--- src/rtl/chan_arbiter.sv ---
// Four-requester arbiter/sequencer for a shared data channel with registered demux slots.
// Optional build macro CHAN_FIXED_PRIORITY_EN selects lowest-index-wins arbitration.
module chan_arbiter #(
    parameter int unsigned DATA_W      = 4,
    parameter int unsigned HOLD_CYCLES = 4
) (
    input  logic                  clk,
    input  logic                  rst_n,
    input  logic [3:0]            req,
    input  logic [4*DATA_W-1:0]   src_data,
    input  logic [7:0]            dst_sel,
    output logic [3:0]            gnt,
    output logic [3:0]            done,
    output logic [1:0]            mux_sel,
    output logic [1:0]            demux_sel,
    output logic                  chan_en,
    output logic [4*DATA_W-1:0]   dst_data,
    output logic [3:0]            dst_valid,
    output logic                  busy
);

    typedef enum logic [1:0] {StIdle, StXfer, StGap} stateT;

    localparam logic [7:0] HoldInit = 8'(HOLD_CYCLES - 1);

    stateT               stateQ, stateD;
    logic [7:0]          cntQ, cntD;
    logic [1:0]          lastGrantQ, lastGrantD;
    logic [3:0]          gntQ, gntD;
    logic [3:0]          doneQ, doneD;
    logic [1:0]          muxSelQ, muxSelD;
    logic [1:0]          demuxSelQ, demuxSelD;
    logic                chanEnQ, chanEnD;
    logic [4*DATA_W-1:0] dstDataQ, dstDataD;
    logic [3:0]          dstValidQ, dstValidD;
    logic [1:0]          winner;

`ifdef CHAN_FIXED_PRIORITY_EN
    always_comb begin
        winner = 2'd0;
        for (int i = 3; i >= 0; i--) begin
            if (req[i]) winner = 2'(i);
        end
    end
`else
    // Round-robin: scan upward starting just past the previous owner.
    always_comb begin
        logic       found;
        logic [1:0] idx;
        winner = 2'd0;
        found  = 1'b0;
        idx    = 2'd0;
        for (int i = 0; i < 4; i++) begin
            idx = lastGrantQ + 2'(i + 1);
            if (!found && req[idx]) begin
                winner = idx;
                found  = 1'b1;
            end
        end
    end
`endif

    always_comb begin
        stateD     = stateQ;
        cntD       = cntQ;
        lastGrantD = lastGrantQ;
        gntD       = gntQ;
        doneD      = 4'b0000;
        muxSelD    = muxSelQ;
        demuxSelD  = demuxSelQ;
        chanEnD    = chanEnQ;
        unique case (stateQ)
            StIdle: begin
                if (|req) begin
                    stateD    = StXfer;
                    gntD      = 4'b0001 << winner;
                    muxSelD   = winner;
                    demuxSelD = dst_sel[{winner, 1'b0} +: 2];
                    chanEnD   = 1'b1;
                    cntD      = HoldInit;
                end
            end
            StXfer: begin
                // A dropped request ends the hold early and forfeits the done pulse.
                if (!req[muxSelQ] || cntQ == 8'd0) begin
                    stateD     = StGap;
                    doneD      = req[muxSelQ] ? gntQ : 4'b0000;
                    gntD       = 4'b0000;
                    chanEnD    = 1'b0;
                    muxSelD    = 2'd0;
                    demuxSelD  = 2'd0;
                    lastGrantD = muxSelQ;
                end else begin
                    cntD = cntQ - 8'd1;
                end
            end
            StGap: begin
                stateD = StIdle;
            end
            default: begin
                stateD = StIdle;
            end
        endcase
    end

    always_comb begin
        dstDataD  = '0;
        dstValidD = 4'b0000;
        if (chanEnQ) begin
            dstDataD[demuxSelQ*DATA_W +: DATA_W] = src_data[muxSelQ*DATA_W +: DATA_W];
            dstValidD = 4'b0001 << demuxSelQ;
        end
    end

    always_ff @(posedge clk or negedge rst_n) begin
        if (!rst_n) begin
            stateQ     <= StIdle;
            cntQ       <= 8'd0;
            lastGrantQ <= 2'd3;
            gntQ       <= 4'b0000;
            doneQ      <= 4'b0000;
            muxSelQ    <= 2'd0;
            demuxSelQ  <= 2'd0;
            chanEnQ    <= 1'b0;
            dstDataQ   <= '0;
            dstValidQ  <= 4'b0000;
        end else begin
            stateQ     <= stateD;
            cntQ       <= cntD;
            lastGrantQ <= lastGrantD;
            gntQ       <= gntD;
            doneQ      <= doneD;
            muxSelQ    <= muxSelD;
            demuxSelQ  <= demuxSelD;
            chanEnQ    <= chanEnD;
            dstDataQ   <= dstDataD;
            dstValidQ  <= dstValidD;
        end
    end

    assign gnt       = gntQ;
    assign done      = doneQ;
    assign mux_sel   = muxSelQ;
    assign demux_sel = demuxSelQ;
    assign chan_en   = chanEnQ;
    assign dst_data  = dstDataQ;
    assign dst_valid = dstValidQ;
    assign busy      = (stateQ != StIdle);

endmodule

--- config.mk ---
export PLATFORM = asap7
export DESIGN_NAME = chan_arbiter
export DESIGN_NICKNAME = d
export VERILOG_FILES = /design/src/rtl/chan_arbiter.sv
export SDC_FILE = /design/constraint.sdc
export NUM_CORES = 1
export LEC_CHECK = 0
export BUFFER_PORTS_ARGS = -buffer_cell BUFx2_ASAP7_75t_R
export CAP_MARGIN = 20
export CELL_PAD_IN_SITES_DETAIL_PLACEMENT = 1
export CELL_PAD_IN_SITES_GLOBAL_PLACEMENT = 1
export CORE_ASPECT_RATIO = 0.9
export CORE_MARGIN = 0.75
export CORE_UTILIZATION = 42
export CORNER = BC
export CTS_CLUSTER_SIZE = 10
export DETAILED_ROUTE_END_ITERATION = 8
export MAX_ROUTING_LAYER = M5
export PLACE_DENSITY = 0.79
export SYNTH_ARGS = -nofsm -noshare
export SYNTH_HDL_FRONTEND = slang
export SYNTH_SLANG_ARGS = --single-unit
export TNS_END_PERCENT = 20
--- constraint.sdc ---
# times in ps, capacitances in fF
create_clock -name clk -period 305 [get_ports clk]
set_clock_uncertainty 20 [all_clocks]
set_input_delay 15.25 -clock clk [delete_from_list [all_inputs] [get_ports clk]]
set_output_delay 15.25 -clock clk [all_outputs]
set_load 1 [all_outputs]
Word-level counts from Yosys, hierarchy flattened
Index checks and enable logic that the tools add are counted.

word-level totals
  bits in registers = 45
  bits in latches = 0
  bits in writable memories = 0
  memory bits (read-only) = 0
  input port bits = 30
  output and inout bits = 34
  word-level logic and storage cells = 87
  memories kept = 0

cells by class
  add/sub/neg operators = 5
  multiply operators = 0
  divide/modulo/power cells = 0
  order comparisons = 5
  equal/unequal tests = 4
  shifts and indexed selects = 6
  muxes and demuxes = 39
  bitwise operators = 1
  reductions and logical operators = 17

operators with widths
  kind                       number
  $neg A4 Y34                1
  $shift A4 B34 Y16 const A  1
  $shiftx A4 B34 Y16         1
  $mux W4                    6
  $mux W2                    9
  $and A16 B16 Y16           1
  $mux W16                   1
  $mux W8                    2
  $pmux W8 S2                1
  $shiftx A16 B5 Y4          1
  $lt A2 B3 Y1 const B       5
  $pmux W2 S2                3
  $bmux W1 S2                5
  $mux W1                    10
  $logic_not A8 Y1           1
  $pmux W4 S2                1
  $shiftx A8 B4 Y2           1
  $shl A1 B2 Y4 const A      2
  $sub A8 B1 Y8 const B      1
  $ne A2 B2 Y1 const B       3
  $reduce_and A3 Y1          2
  $add A2 B2 Y2 const B      2
  $logic_not A1 Y1           4
  $reduce_and A2 Y1          2
  other kinds (8)            11

Logic depth before layout (Yosys ltp)
Gate-level depths: netlist (run 1).

  depth after elaboration = 16
  gate-level depth with buffers = 9
  depth with buffers taken out = 6

Worst setup path before layout (run 1)
OpenSTA, ideal clock, no wires.

  path kind = reg2reg
  start = reg cntQ[0]
  end = reg demuxSelQ[1] (netlist: demux_sel[1])
  library setup time = 14.5 ps
  data arrival time = 217.3 ps
  data required time = 270.5 ps
  setup slack = 53.2 ps
  cell stages (with the launch flop) = 9
  buffers on the path = 2
  period minus slack after synthesis = 251.8 ps
  cells stage by stage = DFFASRHQNx1 -> AND5x2 -> AND4x2 -> OR4x2 -> BUFx6f -> OA211x2 -> BUFx6f -> NOR2x1 -> OR3x2

between the ends
  longest elaborated chain between the ends = 4

RTL lines
  item                         RTL line  RTL
  start: declaration           27        logic [7:0] cntQ, cntD;
  start signal: assignment     129       cntQ <= cntD;
  $logic_not A8 Y1             85        if (!req[muxSelQ] || cntQ == 8'd0) begin
  $logic_or A1 B1 Y1           85
  $ne A2 B2 Y1 (no line)       -
  $reduce_and A3 Y1 (no line)  -
  end signal: assignment       134       demuxSelQ <= demuxSelD;
  end: declaration             32        logic [1:0] demuxSelQ, demuxSelD;

Every way passes these cells.
A chain may end at the register's enable or synchronous reset.

Final worst setup path (run 1)
  start = reg muxSelQ[1] (netlist: mux_sel[1])
  end = reg demuxSelQ[1] (netlist: demux_sel[1])

between the ends
  longest elaborated chain between the ends = 6

RTL lines
  item                           RTL line  RTL
  start: declaration             31        logic [1:0] muxSelQ, muxSelD;
  start signal: assignment       133       muxSelQ <= muxSelD;
  $bmux W1 S2                    85
  $mux W1 (not written as such)  85
  $logic_not A1 Y1               85
  $logic_or A1 B1 Y1             85
  $ne A2 B2 Y1 (no line)         -
  $reduce_and A3 Y1 (no line)    -

Every way passes these cells. The select of a mux whose other input is x is not followed.

==> results of run 1 <==
## kinds of logic after synthesis
kind of cell	share of synthesized area (%)
AO/OA/AOI/OAI	17.00
other	0.1322
buffers and inverters	10.13
AND/OR/NAND/NOR	21.19
flip-flops	51.54
## critical path: stages (launching register included)
cell and delay, ps:
DFFASRHQNx1 66, INVx2 16, OA211x2 34, OR4x2 46
OA211x2 50, NOR2x1 11, OR3x2 14, BUFx2 12
## area by class of cell
cell class	count	area share, %
clock buffer	6	1.396
clock inverter	2	0.4765
inverter	53	5.446
multi-input combinational	126	29.51
sequential	45	39.82
tap	60	4.084
tie	45	4.595
timing repair buffer	86	14.67
## flip-flops by register name (all words and copies together), names as in the netlist, 4 cells and up
signal,flops
dst_valid,4
gnt,4
cntQ,8
done,4
dst_data,16
## final timing paths
path	from	end	slack (ps)	cells after the start
worst min-delay path	dst_sel[4]	demux_sel[0]	2	5
worst max register to register	mux_sel[1]	demux_sel[1]	20	7
max in group asynchronous	rst_n	dst_valid[2]	186	7
worst min register to register	gnt[1]	gnt[1]	19	1
min in group asynchronous	rst_n	lastGrantQ[0]	14	7
worst max-delay path	mux_sel[1]	demux_sel[1]	20	7
## what timing repair did
action,4_1_cts,5_1_grt
setup endpoints to repair,0,0
hold endpoints to repair,64,1
hold buffers,21,1
## cells in the mapped netlist (2+ instances only)
library cell / number / area [um2]
INVx1: 52 / 2.274
DFFASRHQNx1: 45 / 17.06
AND2x2: 27 / 2.362
AO21x1: 14 / 1.225
OA21x2: 14 / 1.429
AND3x1: 12 / 1.050
NAND2x1: 11 / 0.9623
OR2x2: 9 / 0.7873
BUFx2: 8 / 0.5832
OAI21x1: 7 / 0.8165
OAI22x1: 6 / 0.8748
NOR2x1: 5 / 0.4374
OA211x2: 4 / 0.4666
BUFx6f: 3 / 0.4374
AO221x1: 2 / 0.2916
AOI21x1: 2 / 0.2333
OR3x2: 2 / 0.2041
OR4x1: 2 / 0.2041
## power breakdown
| part | switching (W) | leakage (nW) | internal (W) | total, W |
|---|---|---|---|---|
| clock network | 0.0000790 | 0.609 | 0.0000509 | 0.000130 |
| logic | 0.000262 | 14.7 | 0.000247 | 0.000508 |
| registers | 0.0000590 | 4.75 | 0.000266 | 0.000325 |
## per-stage QoR
stage | total power, W | hold WS (ps) | std cells
after CTS | 0.0009691 | 0.5606 | 422
final | 0.0009636 | 1.518 | 423
after global routing | 0.001007 | 0.1423 | 423
after floorplan | 0.0007512 | -30.54 | 280
after global placement | 0.0008199 | 18.44 | 393
after detailed placement | 0.0008280 | 19.18 | 393
## routing by layer
| metal | GRT usage [%] | vias to the layer above | wire length (um) |
|---|---|---|---|
| M5 | 2.428 | 0 | 21 |
| M3 | 15.59 | 123 | 312 |
| M7 | - | - | 0 |
| M1 | - | 944 | - |
| M4 | 2.128 | 31 | 45 |
| M2 | 17.51 | 1245 | 263 |
| M6 | - | 0 | 0 |
==> impl_metrics.tcl, run 1 <==
set metrics [dict create \
    status "finished clean" \
    ctsRootBufferMaster "BUFx2" \
    fp.dieH_um 9.921 \
    setup_violations 0 \
    groute.usage.overall_pct 10.04 \
    final_common_cell "BUFx2" \
    cp_max_fo 10 \
    power.leakage_nw 20.03 \
    cts-resized-gates 0 \
    chipWidth_um 10.86 \
    synthFlopType "DFFASRHQNx1" \
    avgSynthCellArea_um2 0.1402 \
    dpl_cell_area_um2 40.43 \
    crit_type "flip-flop to flip-flop" \
    wl_per_cell_um 1.520 \
    htree_levels 2 \
    grt_max_degree 44 \
    drc 0 \
    arrival_ps 295 \
    drive_gt1_share_pct 43.25 \
    clock-sinks 45 \
    hold_violations 0 \
    setup.worst_path.end_class "flip-flop" \
    cts_tree "built" \
    hp-class "input pin to flip-flop" \
    grt_pass1_vias 2336 \
    cts_setup_buffers 0 \
    slew_violations 0 \
    cts.clk_slew.worst_paths_ps 33 \
    cts_buffers 5 \
    postSynth.asyncResetShare_pct 100.0 \
    synth_cells 236 \
    ys_seq_area_share_pct 51.54 \
    start_kind "flip-flop" \
    power_density_nw_per_um2 22490 \
    rows 30 \
    layout_common_cells "90 x BUFx2, 52 x INVx1, 45 x DFFASRHQNx1, 45 x TIEHIx1, 27 x AND2x2" \
    fill_cells 595 \
    max_cap_viol_count 0 \
    design.portCount 64 \
    syn_to_final_growth_pct 29.43 \
    place_congestion 0.5608 \
    vias_per_cell 5.539 \
    max_freq_mhz 3508 \
    nets 392 \
    dieArea_um2 107.7 \
    grt_pass1_wl_um 1081 \
    grt_overflow 0 \
    place_ws_ps 36.31 \
    vdd_drop_max_mv 5.386 \
    tightest_slew_ps 144.6 \
    period_minus_slack_ps 285.0 \
    insertion_delay_ps 41 \
    dr.pass1.iters 4 \
    finalInstanceArea_um2 42.84 \
    routed_wl_um 643 \
    ff_latch_area_um2 17.06 \
    yosysWarnings 1 \
    slew_headroom_pct 54.81 \
    initialDrtViolationCount 25 \
    insertedDiodeCount 0 \
    ys_ff_latch 45 \
    required_ps 315 \
    timing.final.ws_setup_ps 19.97 \
    core_area_um2 75.67 \
    clockBufferDepth 2 \
    fin_util_pct 56.61 \
    antenna_left 0 \
    portBuffers 63 \
    start_util_pct 43.74 \
    rsz0062_at_grt "no" \
    vias 2343 \
    setup_tns_ps 0 \
    syn_area_um2 33.10 \
    fin_crit_sh_pct 93.45 \
    hpwl_um 491 \
    multi_input_area_um2 12.64 \
    yosysUniqueCellTypes 29 \
]
No activity file was read; power rests on OpenSTA's default activity.
==> run 2: changes to the inputs <==
--- a/config.mk
+++ b/config.mk
@@ -8,10 +8,10 @@
 export BUFFER_PORTS_ARGS = -buffer_cell BUFx2_ASAP7_75t_R
 export CAP_MARGIN = 20
 export CELL_PAD_IN_SITES_DETAIL_PLACEMENT = 1
-export CELL_PAD_IN_SITES_GLOBAL_PLACEMENT = 1
-export CORE_ASPECT_RATIO = 0.9
+export CELL_PAD_IN_SITES_GLOBAL_PLACEMENT = 2
+export CORE_ASPECT_RATIO = 0.7
 export CORE_MARGIN = 0.75
-export CORE_UTILIZATION = 42
+export CORE_UTILIZATION = 35
 export CORNER = BC
 export CTS_CLUSTER_SIZE = 10
 export DETAILED_ROUTE_END_ITERATION = 8
==> constraint.sdc (replaced) <==
# times in ps, capacitances in fF
create_clock -name clk -period 305 [get_ports clk]
set_clock_uncertainty 20 [all_clocks]
set_input_delay 61 -clock clk [delete_from_list [all_inputs] [get_ports clk]]
set_output_delay 61 -clock clk [all_outputs]
set_load 1 [all_outputs]
==> run 2 against run 1 <==
Compared with the run above: worst hold slack gained 17 ps; die area grew 17%; flip-flop and latch count is the same; routed wire length grew 2.3%; clock power grew 12%; maximum frequency grew 9.3%; critical endpoint is now mux_sel[0]; largest power group unchanged; highest routed layer unchanged.
==> impl_metrics.tcl, run 2 (synthesis results as in run 1) <==
set metrics [dict create \
    antenna_left 0 \
    setup.worst_path.end_class "output pin" \
    wl_m4_um 44 \
    hold_buffers 0 \
    ctsRootBufferMaster "BUFx4" \
    rows 29 \
    p_sw_w 0.0003976 \
    groute.usage.overall_pct 8.848 \
    grt_pass1_wl_um 1088 \
    final_common_cell "BUFx2" \
    tightest_slew_ps 152.2 \
    combPwrFrac_pct 51.4 \
    max_freq_mhz 3833 \
    worst-r2r-cell-count 7 \
    cts_tree "built" \
    wl_per_cell_um 1.645 \
    vias 2273 \
    start_kind "flip-flop" \
    power.leakage_nw 19.27 \
    place_congestion 0.5827 \
    fp.dieH_um 9.635 \
    nets 371 \
    insertion_delay_ps 43 \
    dieArea_um2 126.4 \
    vias_per_cell 5.683 \
    clockBufferDepth 2 \
    p_sw_share_pct 41.00 \
    p_int_w 0.0005721 \
    drive_gt1_share_pct 39.77 \
    largest_reg_flops 16 \
    setup_tns_ps 0 \
    slowest_delay_ps 61 \
    crit_type "flip-flop to output pin" \
    cpMaxStageDelayCell "DFFASRHQNx1" \
    p_clk_share_pct 14.9 \
    numPlacedInstances 392 \
    finalInstanceArea_um2 41.39 \
    arrival_ps 180 \
    worst-path-stages 3 \
    layout_common_cells "63 x BUFx2, 52 x INVx1, 45 x DFFASRHQNx1, 45 x TIEHIx1, 27 x AND2x2" \
    period_minus_slack_ps 260.9 \
    syn_to_final_growth_pct 25.06 \
    hold_ws_ps 18.65 \
    cts.clk_slew.worst_paths_ps 21 \
    fin_crit_sh_pct 85.53 \
    htree_levels 2 \
    vdd_drop_max_mv 4.218 \
    grt_max_degree 46 \
    clock-sinks 45 \
    core_area_um2 90.91 \
    cts_buffers 5 \
    cp_max_fo 10 \
    portBuffers 63 \
    hp-class "flip-flop to flip-flop" \
    required_ps 224 \
    setup_violations 0 \
    slew_headroom_pct 52.43 \
    max_cap_viol_count 0 \
    insertedDiodeCount 0 \
    initialDrtViolationCount 34 \
    min_delay_path_depth 1 \
    cpLargestDelayFamily "buffers and inverters" \
    worst-path-buf-inv 3 \
    dpl_cell_area_um2 40.46 \
    power_density_nw_per_um2 23430 \
    crit_chain "BUFx3 -> INVx1 -> BUFx2" \
    chipWidth_um 13.12 \
    design.portCount 64 \
    status "finished clean" \
    start_util_pct 36.41 \
    m3WireLength_um 268 \
    m2_length_um 315 \
    hold_violations 0 \
    grt_overflow 0 \
    fin_util_pct 45.53 \
    cts-resized-gates 0 \
    drc 0 \
    slew_violations 0 \
    hpwl_um 525.2 \
    cts_setup_buffers 0 \
    routed_wl_um 658 \
    dr.pass1.iters 4 \
    rsz0062_at_grt "no" \
    power_frac_seq_pct 33.6 \
    grt_pass1_vias 2269 \
    fin_cells 400 \
]
## run 2: final timing paths
kind,to,slack (ps),from
worst max-delay path,mux_sel[0],44,mux_sel[0]
worst min-delay path,chan_en,19,chan_en
worst max register to register,cntQ[0],46,mux_sel[1]
worst min register to register,chan_en,19,chan_en
max in group asynchronous,lastGrantQ[1],189,rst_n
min in group asynchronous,cntQ[2],25,rst_n
## run 2: layer usage
metal	track usage (%)	vias to the layer above	share of wire [%]
M7	-	-	0
M6	-	0	0
M5	2.211	0	4.6
M4	2.109	32	6.7
M3	11.88	116	41
M2	17.18	1223	48
M1	-	902	-
## run 2: power by group through the flow
stage	Combinational, W	Clock (W)	Sequential [W]
global route	0.000528	0.000152	0.000332
floorplan	0.000436	0	0.000315
detailed placement	0.000503	0	0.000332
CTS	0.000505	0.000146	0.000327
finish	0.000499	0.000145	0.000326
global placement	0.000501	0	0.000331
## run 2: per-stage QoR
step	setup slack (ps)	total power [W]
after floorplan	53.20	0.0007512
after global placement	51.80	0.0008320
after detailed placement	50.85	0.0008356
after CTS	44.04	0.0009775
after global routing	37.97	0.001012
final	44.14	0.0009697
## run 2: final cells by class
| cell class | count | area, um2 |
|---|---|---|
| multi-input cells | 126 | 12.64 |
| flip-flops and latches | 45 | 17.06 |
| well taps | 58 | 1.691 |
| repair buffers | 65 | 4.768 |
| clock buffers | 6 | 0.7436 |
| tie cells | 45 | 1.968 |
| inverters | 53 | 2.333 |
| clock inverters | 2 | 0.1895 |
| fillers | 630 | 49.51 |
